File: src/rtl/eth_frame_parser_if.sv
// Byte-stream receive input plus parsed header, payload and per-frame status
// outputs of the Ethernet receive parser.
interface eth_frame_parser_if;
    logic [7:0]  rxData;
    logic        rxValid;
    logic [47:0] destMac;
    logic [47:0] srcMac;
    logic [15:0] etherType;
    logic        hdrValid;
    logic [7:0]  payloadData;
    logic        payloadValid;
    logic        payloadLast;
    logic        frameDone;
    logic        crcValid;
    logic        errRunt;
    logic        errGiant;
    logic        errAlign;
    logic [15:0] frameLen;

    modport master (
        output rxData, rxValid,
        input  destMac, srcMac, etherType, hdrValid,
        input  payloadData, payloadValid, payloadLast,
        input  frameDone, crcValid, errRunt, errGiant, errAlign, frameLen
    );

    modport slave (
        input  rxData, rxValid,
        output destMac, srcMac, etherType, hdrValid,
        output payloadData, payloadValid, payloadLast,
        output frameDone, crcValid, errRunt, errGiant, errAlign, frameLen
    );
endinterface

File: src/rtl/eth_frame_parser.sv
// Ethernet receive parser: preamble/SFD detection, header extraction, payload
// streaming with optional FCS stripping, CRC-32 check and frame error flags.
module eth_frame_parser #(
    parameter int MIN_FRAME_LEN  = 64,
    parameter int MAX_FRAME_LEN  = 1518,
    parameter bit CHECK_PREAMBLE = 1'b1,
    parameter bit STRIP_FCS      = 1'b1
) (
    input logic               clk_i,
    input logic               rst_ni,
    eth_frame_parser_if.slave bus
);
    localparam int          DLY_DEPTH   = STRIP_FCS ? 5 : 1;
    localparam logic [2:0]  DLY_FULL    = 3'(DLY_DEPTH);
    localparam logic [15:0] MIN_LEN     = 16'(MIN_FRAME_LEN);
    localparam logic [15:0] MAX_LEN     = 16'(MAX_FRAME_LEN);
    localparam logic [31:0] CRC_INIT    = 32'hFFFF_FFFF;
    localparam logic [31:0] CRC_RESIDUE = 32'hDEBB_20E3;

    typedef enum logic [2:0] {IDLE, PREAMBLE, DST, SRC, TYPE, PAYLOAD, DROP} state_t;

    state_t      state_q, state_d;
    logic [2:0]  cnt_q, cnt_d;
    logic [2:0]  fill_q, fill_d;
    logic [7:0]  dly_q [DLY_DEPTH];
    logic [7:0]  dly_d [DLY_DEPTH];
    logic [31:0] crc_q, crc_d;
    logic [15:0] len_q, len_d;
    logic [47:0] dst_q, dst_d;
    logic [47:0] src_q, src_d;
    logic [15:0] type_q, type_d;
    logic [7:0]  payData_q, payData_d;
    logic        payValid_q, payValid_d;
    logic        payLast_q, payLast_d;
    logic        hdrValid_q, hdrValid_d;
    logic        done_q, done_d;
    logic        crcOk_q, crcOk_d;
    logic        runt_q, runt_d;
    logic        giant_q, giant_d;
    logic        align_q, align_d;

    logic [7:0]  rxData;
    logic        rxValid;
    logic [31:0] crcNext;
    logic [15:0] lenInc;
    logic        startFrame;

    function automatic logic [31:0] crcByte(input logic [31:0] crc, input logic [7:0] data);
        logic [31:0] r;
        r = crc ^ {24'h0, data};
        for (int b = 0; b < 8; b++) begin
            r = r[0] ? ((r >> 1) ^ 32'hEDB8_8320) : (r >> 1);
        end
        return r;
    endfunction

    assign rxData  = bus.rxData;
    assign rxValid = bus.rxValid;
    assign crcNext = crcByte(crc_q, rxData);
    assign lenInc  = (len_q == 16'hFFFF) ? len_q : len_q + 16'd1;

    // Status of the previous frame is kept until the next frame really starts:
    // its SFD, its first DST byte, or a preamble byte that is misaligned.
    assign startFrame = rxValid &&
                        (((state_q == IDLE) && (!CHECK_PREAMBLE || (rxData != 8'h55))) ||
                         ((state_q == PREAMBLE) && (rxData != 8'h55)));

    always_comb begin
        state_d    = state_q;
        cnt_d      = cnt_q;
        fill_d     = fill_q;
        dly_d      = dly_q;
        crc_d      = crc_q;
        len_d      = len_q;
        dst_d      = dst_q;
        src_d      = src_q;
        type_d     = type_q;
        payData_d  = payData_q;
        payValid_d = 1'b0;
        payLast_d  = 1'b0;
        hdrValid_d = 1'b0;
        done_d     = 1'b0;
        crcOk_d    = crcOk_q;
        runt_d     = runt_q;
        giant_d    = giant_q;
        align_d    = align_q;

        if (startFrame) begin
            crcOk_d = 1'b0;
            runt_d  = 1'b0;
            giant_d = 1'b0;
            align_d = 1'b0;
            len_d   = '0;
            crc_d   = CRC_INIT;
            dst_d   = '0;
            src_d   = '0;
            type_d  = '0;
        end

        case (state_q)
            IDLE: begin
                if (rxValid) begin
                    if (CHECK_PREAMBLE) begin
                        if (rxData == 8'h55) begin
                            state_d = PREAMBLE;
                        end else begin
                            state_d = DROP;
                            align_d = 1'b1;
                        end
                    end else begin
                        state_d = DST;
                        cnt_d   = 3'd1;
                        dst_d   = {40'h0, rxData};
                        len_d   = 16'd1;
                        crc_d   = crcByte(CRC_INIT, rxData);
                    end
                end
            end
            PREAMBLE: begin
                if (!rxValid) begin
                    state_d = IDLE;
                end else if (rxData == 8'hD5) begin
                    state_d = DST;
                    cnt_d   = '0;
                end else if (rxData != 8'h55) begin
                    state_d = DROP;
                    align_d = 1'b1;
                end
            end
            DST, SRC, TYPE: begin
                if (!rxValid) begin
                    state_d = IDLE;
                    done_d  = 1'b1;
                    runt_d  = 1'b1;
                    crcOk_d = 1'b0;
                end else begin
                    crc_d = crcNext;
                    len_d = lenInc;
                    cnt_d = cnt_q + 3'd1;
                    if (state_q == DST) begin
                        dst_d = {dst_q[39:0], rxData};
                        if (cnt_q == 3'd5) begin
                            state_d = SRC;
                            cnt_d   = '0;
                        end
                    end else if (state_q == SRC) begin
                        src_d = {src_q[39:0], rxData};
                        if (cnt_q == 3'd5) begin
                            state_d = TYPE;
                            cnt_d   = '0;
                        end
                    end else begin
                        type_d = {type_q[7:0], rxData};
                        if (cnt_q == 3'd1) begin
                            state_d    = PAYLOAD;
                            cnt_d      = '0;
                            fill_d     = '0;
                            hdrValid_d = 1'b1;
                        end
                    end
                end
            end
            PAYLOAD: begin
                if (!rxValid) begin
                    state_d = IDLE;
                    done_d  = 1'b1;
                    crcOk_d = (crc_q == CRC_RESIDUE);
                    runt_d  = (len_q < MIN_LEN);
                    if (fill_q == DLY_FULL) begin
                        payValid_d = 1'b1;
                        payLast_d  = 1'b1;
                        payData_d  = dly_q[DLY_DEPTH-1];
                    end
                end else begin
                    crc_d = crcNext;
                    len_d = lenInc;
                    // An oversize frame closes its payload stream with the oldest held byte.
                    if (lenInc > MAX_LEN) begin
                        state_d = DROP;
                        giant_d = 1'b1;
                        if (fill_q == DLY_FULL) begin
                            payValid_d = 1'b1;
                            payLast_d  = 1'b1;
                            payData_d  = dly_q[DLY_DEPTH-1];
                        end
                    end else begin
                        dly_d[0] = rxData;
                        for (int i = 1; i < DLY_DEPTH; i++) begin
                            dly_d[i] = dly_q[i-1];
                        end
                        if (fill_q == DLY_FULL) begin
                            payValid_d = 1'b1;
                            payData_d  = dly_q[DLY_DEPTH-1];
                        end else begin
                            fill_d = fill_q + 3'd1;
                        end
                    end
                end
            end
            DROP: begin
                if (!rxValid) begin
                    state_d = IDLE;
                    done_d  = 1'b1;
                    crcOk_d = (crc_q == CRC_RESIDUE) && !align_q;
                    runt_d  = (len_q < MIN_LEN);
                    giant_d = giant_q || (len_q > MAX_LEN);
                end else if (!align_q) begin
                    crc_d = crcNext;
                    len_d = lenInc;
                end
            end
            default: state_d = IDLE;
        endcase
    end

    always_ff @(posedge clk_i or negedge rst_ni) begin
        if (!rst_ni) begin
            state_q    <= IDLE;
            cnt_q      <= '0;
            fill_q     <= '0;
            for (int i = 0; i < DLY_DEPTH; i++) begin
                dly_q[i] <= '0;
            end
            crc_q      <= CRC_INIT;
            len_q      <= '0;
            dst_q      <= '0;
            src_q      <= '0;
            type_q     <= '0;
            payData_q  <= '0;
            payValid_q <= 1'b0;
            payLast_q  <= 1'b0;
            hdrValid_q <= 1'b0;
            done_q     <= 1'b0;
            crcOk_q    <= 1'b0;
            runt_q     <= 1'b0;
            giant_q    <= 1'b0;
            align_q    <= 1'b0;
        end else begin
            state_q    <= state_d;
            cnt_q      <= cnt_d;
            fill_q     <= fill_d;
            dly_q      <= dly_d;
            crc_q      <= crc_d;
            len_q      <= len_d;
            dst_q      <= dst_d;
            src_q      <= src_d;
            type_q     <= type_d;
            payData_q  <= payData_d;
            payValid_q <= payValid_d;
            payLast_q  <= payLast_d;
            hdrValid_q <= hdrValid_d;
            done_q     <= done_d;
            crcOk_q    <= crcOk_d;
            runt_q     <= runt_d;
            giant_q    <= giant_d;
            align_q    <= align_d;
        end
    end

    assign bus.destMac      = dst_q;
    assign bus.srcMac       = src_q;
    assign bus.etherType    = type_q;
    assign bus.hdrValid     = hdrValid_q;
    assign bus.payloadData  = payData_q;
    assign bus.payloadValid = payValid_q;
    assign bus.payloadLast  = payLast_q;
    assign bus.frameDone    = done_q;
    assign bus.crcValid     = crcOk_q;
    assign bus.errRunt      = runt_q;
    assign bus.errGiant     = giant_q;
    assign bus.errAlign     = align_q;
    assign bus.frameLen     = len_q;
endmodule

File: src/flat_wrapper.sv
// flat-port wrapper written by rule: the top's interface ports become plain ports
module eth_frame_parser_flat 
#(
    parameter int MIN_FRAME_LEN  = 64,
    parameter int MAX_FRAME_LEN  = 1518,
    parameter bit CHECK_PREAMBLE = 1'b1,
    parameter bit STRIP_FCS      = 1'b1
)
  (clk_i, rst_ni, bus_rxData, bus_rxValid, bus_destMac, bus_srcMac, bus_etherType, bus_hdrValid, bus_payloadData, bus_payloadValid, bus_payloadLast, bus_frameDone, bus_crcValid, bus_errRunt, bus_errGiant, bus_errAlign, bus_frameLen);
  eth_frame_parser_if bus_i ();
  input logic clk_i;
  input logic rst_ni;
  input wire logic [$bits(bus_i.rxData)-1:0] bus_rxData;
  input wire logic [$bits(bus_i.rxValid)-1:0] bus_rxValid;
  output wire logic [$bits(bus_i.destMac)-1:0] bus_destMac;
  output wire logic [$bits(bus_i.srcMac)-1:0] bus_srcMac;
  output wire logic [$bits(bus_i.etherType)-1:0] bus_etherType;
  output wire logic [$bits(bus_i.hdrValid)-1:0] bus_hdrValid;
  output wire logic [$bits(bus_i.payloadData)-1:0] bus_payloadData;
  output wire logic [$bits(bus_i.payloadValid)-1:0] bus_payloadValid;
  output wire logic [$bits(bus_i.payloadLast)-1:0] bus_payloadLast;
  output wire logic [$bits(bus_i.frameDone)-1:0] bus_frameDone;
  output wire logic [$bits(bus_i.crcValid)-1:0] bus_crcValid;
  output wire logic [$bits(bus_i.errRunt)-1:0] bus_errRunt;
  output wire logic [$bits(bus_i.errGiant)-1:0] bus_errGiant;
  output wire logic [$bits(bus_i.errAlign)-1:0] bus_errAlign;
  output wire logic [$bits(bus_i.frameLen)-1:0] bus_frameLen;
  assign bus_i.rxData = bus_rxData;
  assign bus_i.rxValid = bus_rxValid;
  assign bus_destMac = bus_i.destMac;
  assign bus_srcMac = bus_i.srcMac;
  assign bus_etherType = bus_i.etherType;
  assign bus_hdrValid = bus_i.hdrValid;
  assign bus_payloadData = bus_i.payloadData;
  assign bus_payloadValid = bus_i.payloadValid;
  assign bus_payloadLast = bus_i.payloadLast;
  assign bus_frameDone = bus_i.frameDone;
  assign bus_crcValid = bus_i.crcValid;
  assign bus_errRunt = bus_i.errRunt;
  assign bus_errGiant = bus_i.errGiant;
  assign bus_errAlign = bus_i.errAlign;
  assign bus_frameLen = bus_i.frameLen;
  eth_frame_parser #(.MIN_FRAME_LEN(MIN_FRAME_LEN), .MAX_FRAME_LEN(MAX_FRAME_LEN), .CHECK_PREAMBLE(CHECK_PREAMBLE), .STRIP_FCS(STRIP_FCS)) u_core (.clk_i(clk_i), .rst_ni(rst_ni), .bus(bus_i));
endmodule
File: config.mk
export PLATFORM = ihp-sg13g2
export DESIGN_NAME = eth_frame_parser_flat
export DESIGN_NICKNAME = d
export VERILOG_FILES = /design/src/rtl/eth_frame_parser_if.sv /design/src/rtl/eth_frame_parser.sv /design/src/flat_wrapper.sv
export SDC_FILE = /design/constraint.sdc
export NUM_CORES = 1
export LEC_CHECK = 0
export BUFFER_PORTS_ARGS = -buffer_cell sg13g2_buf_2
export CAP_MARGIN = 0
export CORE_UTILIZATION = 52
export DETAILED_ROUTE_END_ITERATION = 12
export GPL_TIMING_DRIVEN = 0
export PLACE_DENSITY = 0.79
export SYNTH_ARGS = -nofsm -noshare
export SYNTH_HDL_FRONTEND = slang
export SYNTH_SLANG_ARGS = --single-unit
export TNS_END_PERCENT = 20
File: constraint.sdc
create_clock -name clk_i -period 1.8 [get_ports clk_i]
set_clock_uncertainty 0.2 [all_clocks]
set_input_delay 0.54 -clock clk_i [delete_from_list [all_inputs] [get_ports clk_i]]
set_output_delay 0.54 -clock clk_i [all_outputs]
set_load 0.02 [all_outputs]
==> summary.txt, run 1 <==
Run status
  – Status: finished with violations
  – Violated checks: negative setup slack

Setup path
  – Crit path DAT: 1.78 ns
  – Crit start category: primary input
  – Req. time, crit path: between 1.5 and 2 ns
  – Worst Path Max Fanout: 5
  – Crit path kind: primary input to flop
  – CP Capture Type: flop
  – FF-to-FF path depth: 12

Timing
  – RSZ-0062 raised after global routing: yes
  – Setup slack after layout: -0.0147 ns
  – Number of max-fanout violations in the final report: 0
  – Worst slew margin: 0.850
  – Setup TNS: -0.0184 ns
  – Post-route minimum period: 1.81 ns
  – Fmax: roughly 0.55 GHz
  – Tcrit/Tclk final: 1.01
  – Slew @ Worst Pin: roughly 0.38 ns
  – Setup violators final: 2
  – Final Hold Viols: 0
  – Max Slew Vio Count: 0

Die
  – Initial Util: 0.536
  – Top Ports: 155
  – Core Region: approximately 35000 sq um
  – Die W: roughly 230 um
  – N_taps: 0
  – Die Area: ~51000 sq um
  – Die boundary height: around 230 um
  – Site Rows: 49

Logic synthesis
  – Area contributors post-synth: dfrbpq_1 59%, o21ai_1 8.2%, nand3_1 5.0%
  – Syn avg cell area: roughly 18 sq um
  – Sequential area share after synthesis: 0.585
  – Synth cell types: 29
  – Yosys reg bits: 225
  – Top-area cell type share of the netlist area: 0.585
  – Cells after Synth: roughly 1000
  – Cell area after synthesis: 18800 sq um
  – Most used DFF post-synth: dfrbpq_1
  – Synth Warn #: 1
  – Syn nets: 1058
  – Dominant cell type by area after synthesis: dfrbpq_1

Route
  – Routed via count: 8898
  – Routed len/inst: ~31 um
  – First drt pass iteration count: 4
  – Drt initial violations: between 500 and 600
  – Remaining antenna violation count after routing: 0
  – # DRC: 0
  – Via density: roughly 6.5
  – Final wirelength: approximately 43000 um

Power
  – PwrDens: 790 nW/um^2
  – Total power: roughly 19 mW
  – VDD IR-drop max: roughly 0.013 V
  – Leakage: 917 nW

Clocking
  – CTS Buffer Depth: 3
  – Clock-pin slew on the worst setup and hold paths: 0.02 ns
  – TritonCTS clock tree: built
  – CTS Buf Count: 38
  – H-tree levels: 3
  – CTS root buf: buf_8
  – Clock sink count: about 230
  – Worst skew pair latency: 0.29 ns
  – Number of hold buffers added after CTS: 0

Layout
  – Area Overhead vs Synth: 25.0%
  – Most common cell after layout, fill and taps aside: dfrbpq_1
  – Diode count: 0
  – Layout cell share with drive strength beyond 1: 0.216
  – Commonest non-fill, non-tap cells in the layout: 224 x dfrbpq_1, 191 x buf_2, 171 x o21ai_1, 129 x buf_1, 121 x nand2_1
  – Final non-filler cell total: approximately 1400
  – Nets: 1382

Run
  – Max_cap viols: 0

Global route
  – Antenna violations before repair: 0
  – Vias in the first global route: roughly 8700
  – First-pass GRT wire length: ~63000 um
  – Total gr overflow: 0
  – GRT Total Usage: 0.107
  – Largest net degree at the start of global routing: 9

Placement
  – Placed cell count: ~1300
  – Hpwl dp: 31500 um
  – PortBufs: ~150
  – Final Wtd Congestion: 0.509

Hold path
  – Hold-critical path depth: 2
  – Hold/Removal Path Class: flop to flop
## layout make-up
type	count	area, sq um
inverter	74	412
multi-input combinational	667	6770
timing repair buffer	287	2710
buffer	78	884
clock inverter	1	5.44
clock buffer	42	1710
sequential	225	11000
fill	1569	11600
## worst paths after layout
| kind | from | endpoint | slack [ns] |
|---|---|---|---|
| setup / recovery | bus_rxData[4] | u_core.crc_q[26]$_DFF_PN1_ | -0.01 |
| hold reg to reg | u_core.dly_q[34]$_DFFE_PN0P_ | u_core.dly_q[34]$_DFFE_PN0P_ | 0.08 |
| max in group asynchronous | rst_ni | u_core.crc_q[18]$_DFF_PN1_ | 0.09 |
| min in group asynchronous | rst_ni | u_core.dly_q[29]$_DFFE_PN0P_ | 0.44 |
| setup reg to reg | u_core.state_q[2]$_DFFE_PN0P_ | u_core.bus.srcMac[8]$_DFF_PN0_ | 0.05 |
| hold / removal | u_core.dly_q[34]$_DFFE_PN0P_ | u_core.dly_q[34]$_DFFE_PN0P_ | 0.08 |
## cells in the mapped netlist (all sizes together) (15+ instances only)
library cell and count:
buf 81, o21ai 171, dfrbpq 225, nand3 104
mux2 45, nor2 22, and2 19, inv 74
xnor2 59, nand2 123, nand4 15, a21oi 31
## layer usage
layer / wire length [um] / global-route usage
Metal4: 1960 / 0.00327
Metal3: 17800 / 0.157
Metal5: 4 / 0
Metal2: 22800 / 0.280
## registers in the layout, summed over array words and instances (netlist names)
| signal | cells |
|---|---|
| u_core.bus.destMac | 48 |
| u_core.bus.srcMac | 48 |
| u_core.dly_q | 40 |
| u_core.crc_q | 32 |
| u_core.bus.etherType | 16 |
| u_core.bus.frameLen | 16 |
| u_core.bus.payloadData | 8 |
| u_core.cnt_q | 3 |
| u_core.fill_q | 3 |
| u_core.state_q | 3 |
| u_core.bus.crcValid | 1 |
| u_core.bus.errAlign | 1 |
| u_core.bus.errGiant | 1 |
| u_core.bus.errRunt | 1 |
| u_core.bus.frameDone | 1 |
| u_core.bus.hdrValid | 1 |
| u_core.bus.payloadLast | 1 |
| u_core.bus.payloadValid | 1 |
## where the power goes
| group | switching (mW) | internal, mW |
|---|---|---|
| clock | 1.49 | 3.03 |
| sequential | 0.519 | 8.35 |
| combinational | 2.96 | 2.23 |
| total | 4.97 | 13.6 |
## through the flow
stage	setup slack (ns)	cell area [sq um]	util	hold slack (ns)
detailed placement	-0.861	20900	0.596	0.0777
floorplan	-0.110	18800	-	0.0623
finish	-0.0147	23500	0.670	0.0845
global route	-0.0426	23500	0.670	0.0914
global placement	-1.92	20200	0.575	0.0731
CTS	-0.000729	23000	0.654	0.0841
## cell families (layout without fill, tap and decap cells)
group,count (synthesis),count (layout),synth area share
and+or+nand+nor,344,344,0.158
buffers and inverters,155,482,0.0579
muxes,45,45,0.0434
AOI/OAI and AO/OA,208,208,0.101
DFF,225,225,0.585
xor gates and xnor gates,70,70,0.0540
## worst max-delay path, stage by stage
cell and delay (ns):
buf_2 0.10, xnor2_1 0.33, xnor2_1 0.17, buf_2 0.14, xnor2_1 0.18, xnor2_1 0.16, nand2b_1 0.10, nand2_1 0.06
## what timing repair did
item,4_1_cts,5_1_grt
hold endpoints to repair,0,0
endpoints found under the setup margin,190,166
gates resized for setup,67,59
pin swaps,8,18
setup buffers,9,27
(Power assumes the default switching activity.)
==> run 2, diff against run 1 <==
CORE_ASPECT_RATIO = 0.8   (was default)
==> run 2 against run 1 <==
  * The run still ends with negative setup slack unresolved
  * Register-to-register slack better by 0.02 ns
  * Clock power is essentially flat
  * Setup slack got worse by 0.016 ns
  * Worst hold slack improved by 0.0033 ns
  * Non-clock buffer count down 10
==> summary.txt, run 2 (synthesis gave the netlist of run 1 again) <==
Clocking
  – Worst skew pair latency: 0.29 ns (about the same)
  – Clock-pin slew on the worst setup and hold paths: 0.02 ns (about the same)
  – CTS Buffer Depth: 3 (unchanged)
  – H-tree levels: 3 (unchanged)
  – CTS root buf: buf_8
  – Clock sink count: 225 (unchanged)
  – TritonCTS clock tree: built
  – CTS Buf Count: 38 (unchanged)

Timing
  – Slew @ Worst Pin: 0.421 ns (+0.0454 ns)
  – Fmax: 0.546 GHz (-0.88%)
  – Post-route minimum period: 1.83 ns (+0.0160 ns)
  – Worst slew margin: 0.832 (-0.0181)
  – Number of max-fanout violations in the final report: 0 (unchanged)
  – Setup violators final: 2 (unchanged)
  – Max Slew Vio Count: 0 (unchanged)
  – Setup slack after layout: -0.0308 ns (-0.0160 ns)
  – Final Hold Viols: 0 (unchanged)
  – Hold_ws: 0.0878 ns (+0.00327 ns)
  – RSZ-0062 raised after global routing: yes
  – Tcrit/Tclk final: 1.02 (+0.00892)

Layout
  – Diode count: 0 (unchanged)
  – Layout cell share with drive strength beyond 1: 0.220 (+0.00378)
  – Final non-filler cell total: 1364 (-0.73%)
  – Commonest non-fill, non-tap cells in the layout: 223 x dfrbpq_1, 202 x buf_2, 171 x o21ai_1, 119 x buf_1, 118 x nand2_1
  – FF+latch area: 11000 sq um (about the same)
  – Area Overhead vs Synth: 24.7%
  – Post-route cell area: 23500 sq um (-0.22%)
  – Filler cells: 1556 (-0.83%)
  – Most common cell after layout, fill and taps aside: dfrbpq_1
  – Multi-input logic area: 6780 sq um (about the same)
  – Nets: 1372 (-0.72%)

Die
  – Die Area: 50800 sq um (+0.16%)
  – Die W: 248 um (+10%)
  – Site Rows: 44 (-10%)
  – Core Region: 35300 sq um (+0.48%)
  – Top Ports: 155 (unchanged)
  – N_taps: 0 (unchanged)
  – Initial Util: 0.534 (-0.00256)
  – Die boundary height: 205 um (-8.9%)

Route
  – First drt pass iteration count: 5 (+1)
  – Routed via count: 8808 (-1.0%)
  – Routed len/inst: 30.9 um (-0.23%)
  – Final wirelength: 42100 um (-0.96%)
  – Drt initial violations: 609 (+11%)
  – Via density: 6.46 (-0.29%)
  – # DRC: 0 (unchanged)
  – Remaining antenna violation count after routing: 0 (unchanged)

Global route
  – GRT Metal2 Usage: 0.269 (-0.0111)
  – Metal3 Usage GRT: 0.164 (+0.00612)
  – GRT Total Usage: 0.106 (-0.000998)
  – Vias in the first global route: 8751 (+0.86%)
  – Antenna violations before repair: 0 (unchanged)
  – First-pass GRT wire length: 63000 um (-0.52%)
  – Largest net degree at the start of global routing: 9 (unchanged)
  – Total gr overflow: 0 (unchanged)
  – Metal4 Usage GRT: 0.00233 (-0.000937)
  – GRT busiest layer: Metal2

Setup path
  – Crit start category: primary input
  – Req. time, crit path: 1.76 ns (about the same)
  – Crit path DAT: 1.79 ns (about the same)
  – Worst path max stage delay: 0.28 ns (-0.05 ns)
  – Worst Path Max Fanout: 4 (-1)
  – CP Capture Type: flop
  – Crit path kind: primary input to flop
  – Critical Path, Cell by Cell: buf_2, xnor2_1, xnor2_1, xor2_1, xnor2_1, xnor2_1, o21ai_1
  – Slowest-stage cell, CP: xnor2_1
  – Crit-path most repeated cell: xnor2_1

Placement
  – PortBufs: 152 (unchanged)
  – Placed cell areas: 20900 sq um (about the same)
  – Hpwl dp: 30900 um (-1.7%)
  – Final Wtd Congestion: 0.490 (-3.8%)
  – Place WS: -0.884 ns (-0.0223 ns)
  – Placed cell count: 1300 (+0.15%)

Power
  – P_sw: 4.90 mW (-1.3%)
  – Leakage: 934 nW (+1.8%)
  – PwrDens: 786 nW/um^2 (-0.43%)
  – Sw Share: 0.266 (-0.00183)
  – Cell Int Power: 13.5 mW (-0.40%)
  – Sequential share of power: 0.482 (+0.005)
  – Clock share of power: 0.244 (about the same)
  – Gate power share: 0.274 (-0.006)
  – VDD IR-drop max: 0.0247 V (+91%)

Run status
  – Violated checks: negative setup slack
  – Status: finished with violations

Run
  – Max_cap viols: 0 (unchanged)

Hold path
  – Hold/Removal Path Class: flop to flop
[run 2: cell count changes in the layout (fill, tap and decap cells not counted), sizes merged]
cell and change:
buf -10
[run 2: per-stage QoR]
step | util | TNS (ns) | total power [mW]
finish | 0.665 | -0.0370 | 18.5
global route | 0.665 | -0.214 | 19.1
CTS | 0.652 | 0 | 18.1
detailed placement | 0.593 | -130.55 | 13.4
global placement | 0.573 | -473.46 | 13.1
floorplan | - | -0.298 | 11.8
[run 2: worst paths after layout]
| kind | startpoint | end | slack [ns] | cells past startpoint |
|---|---|---|---|---|
| min in group asynchronous | rst_ni | u_core.bus.frameLen[4]$_DFF_PN0_ | 0.59 | 3 |
| setup reg to reg | u_core.state_q[2]$_DFFE_PN0P_ | u_core.bus.destMac[36]$_DFF_PN0_ | 0.07 | 11 |
| hold / removal | u_core.dly_q[39]$_DFFE_PN0P_ | u_core.dly_q[39]$_DFFE_PN0P_ | 0.09 | 2 |
| hold reg to reg | u_core.dly_q[39]$_DFFE_PN0P_ | u_core.dly_q[39]$_DFFE_PN0P_ | 0.09 | 2 |
| setup / recovery | bus_rxData[1] | u_core.crc_q[19]$_DFF_PN1_ | -0.03 | 7 |
| max in group asynchronous | rst_ni | u_core.dly_q[32]$_DFFE_PN0P_ | 0.10 | 6 |
[run 2: what timing repair did]
item / in CTS / in global routing
setup endpoints to repair: 201 / 164
pin swaps: 15 / 16
cloned: 0 / 0
setup buffers: 12 / 13
gates resized for setup: 67 / 56
hold buffers: 0 / 0
[run 2: layout make-up]
cell class / instances / share of cell area
Buffer: 77 / 0.0352
Clock buffer: 42 / 0.0728
Inverter: 74 / 0.0175
Multi-Input combinational cell: 667 / 0.289
Timing Repair Buffer: 278 / 0.116
Clock inverter: 1 / 0.000232
Sequential cell: 225 / 0.470
[run 2: power by group through the flow]
stage          Combinational (mW)  Clock (mW)  Sequential (mW)
2_1_floorplan                2.79           0             9.00
3_3_place_gp                 4.17           0             8.93
3_5_place_dp                 4.43           0             8.92
4_1_cts                      4.68        4.52             8.87
5_1_grt                      5.43        4.72             8.98
6_report                     5.06        4.51             8.89
[run 2: critical path: cells and delay by family]
| family | cells | cell delay [ns] |
|---|---|---|
| compound gates | 1 | 0.06 |
| buf+inv | 1 | 0.10 |
| xor+xnor | 5 | 1.09 |
[run 2: routing by layer]
layer / wire length (um) / part of all wire
Metal2: 21800 / 0.52
Metal3: 18300 / 0.44
Metal4: 1950 / 0.046
Metal5: 22 / 0.00052
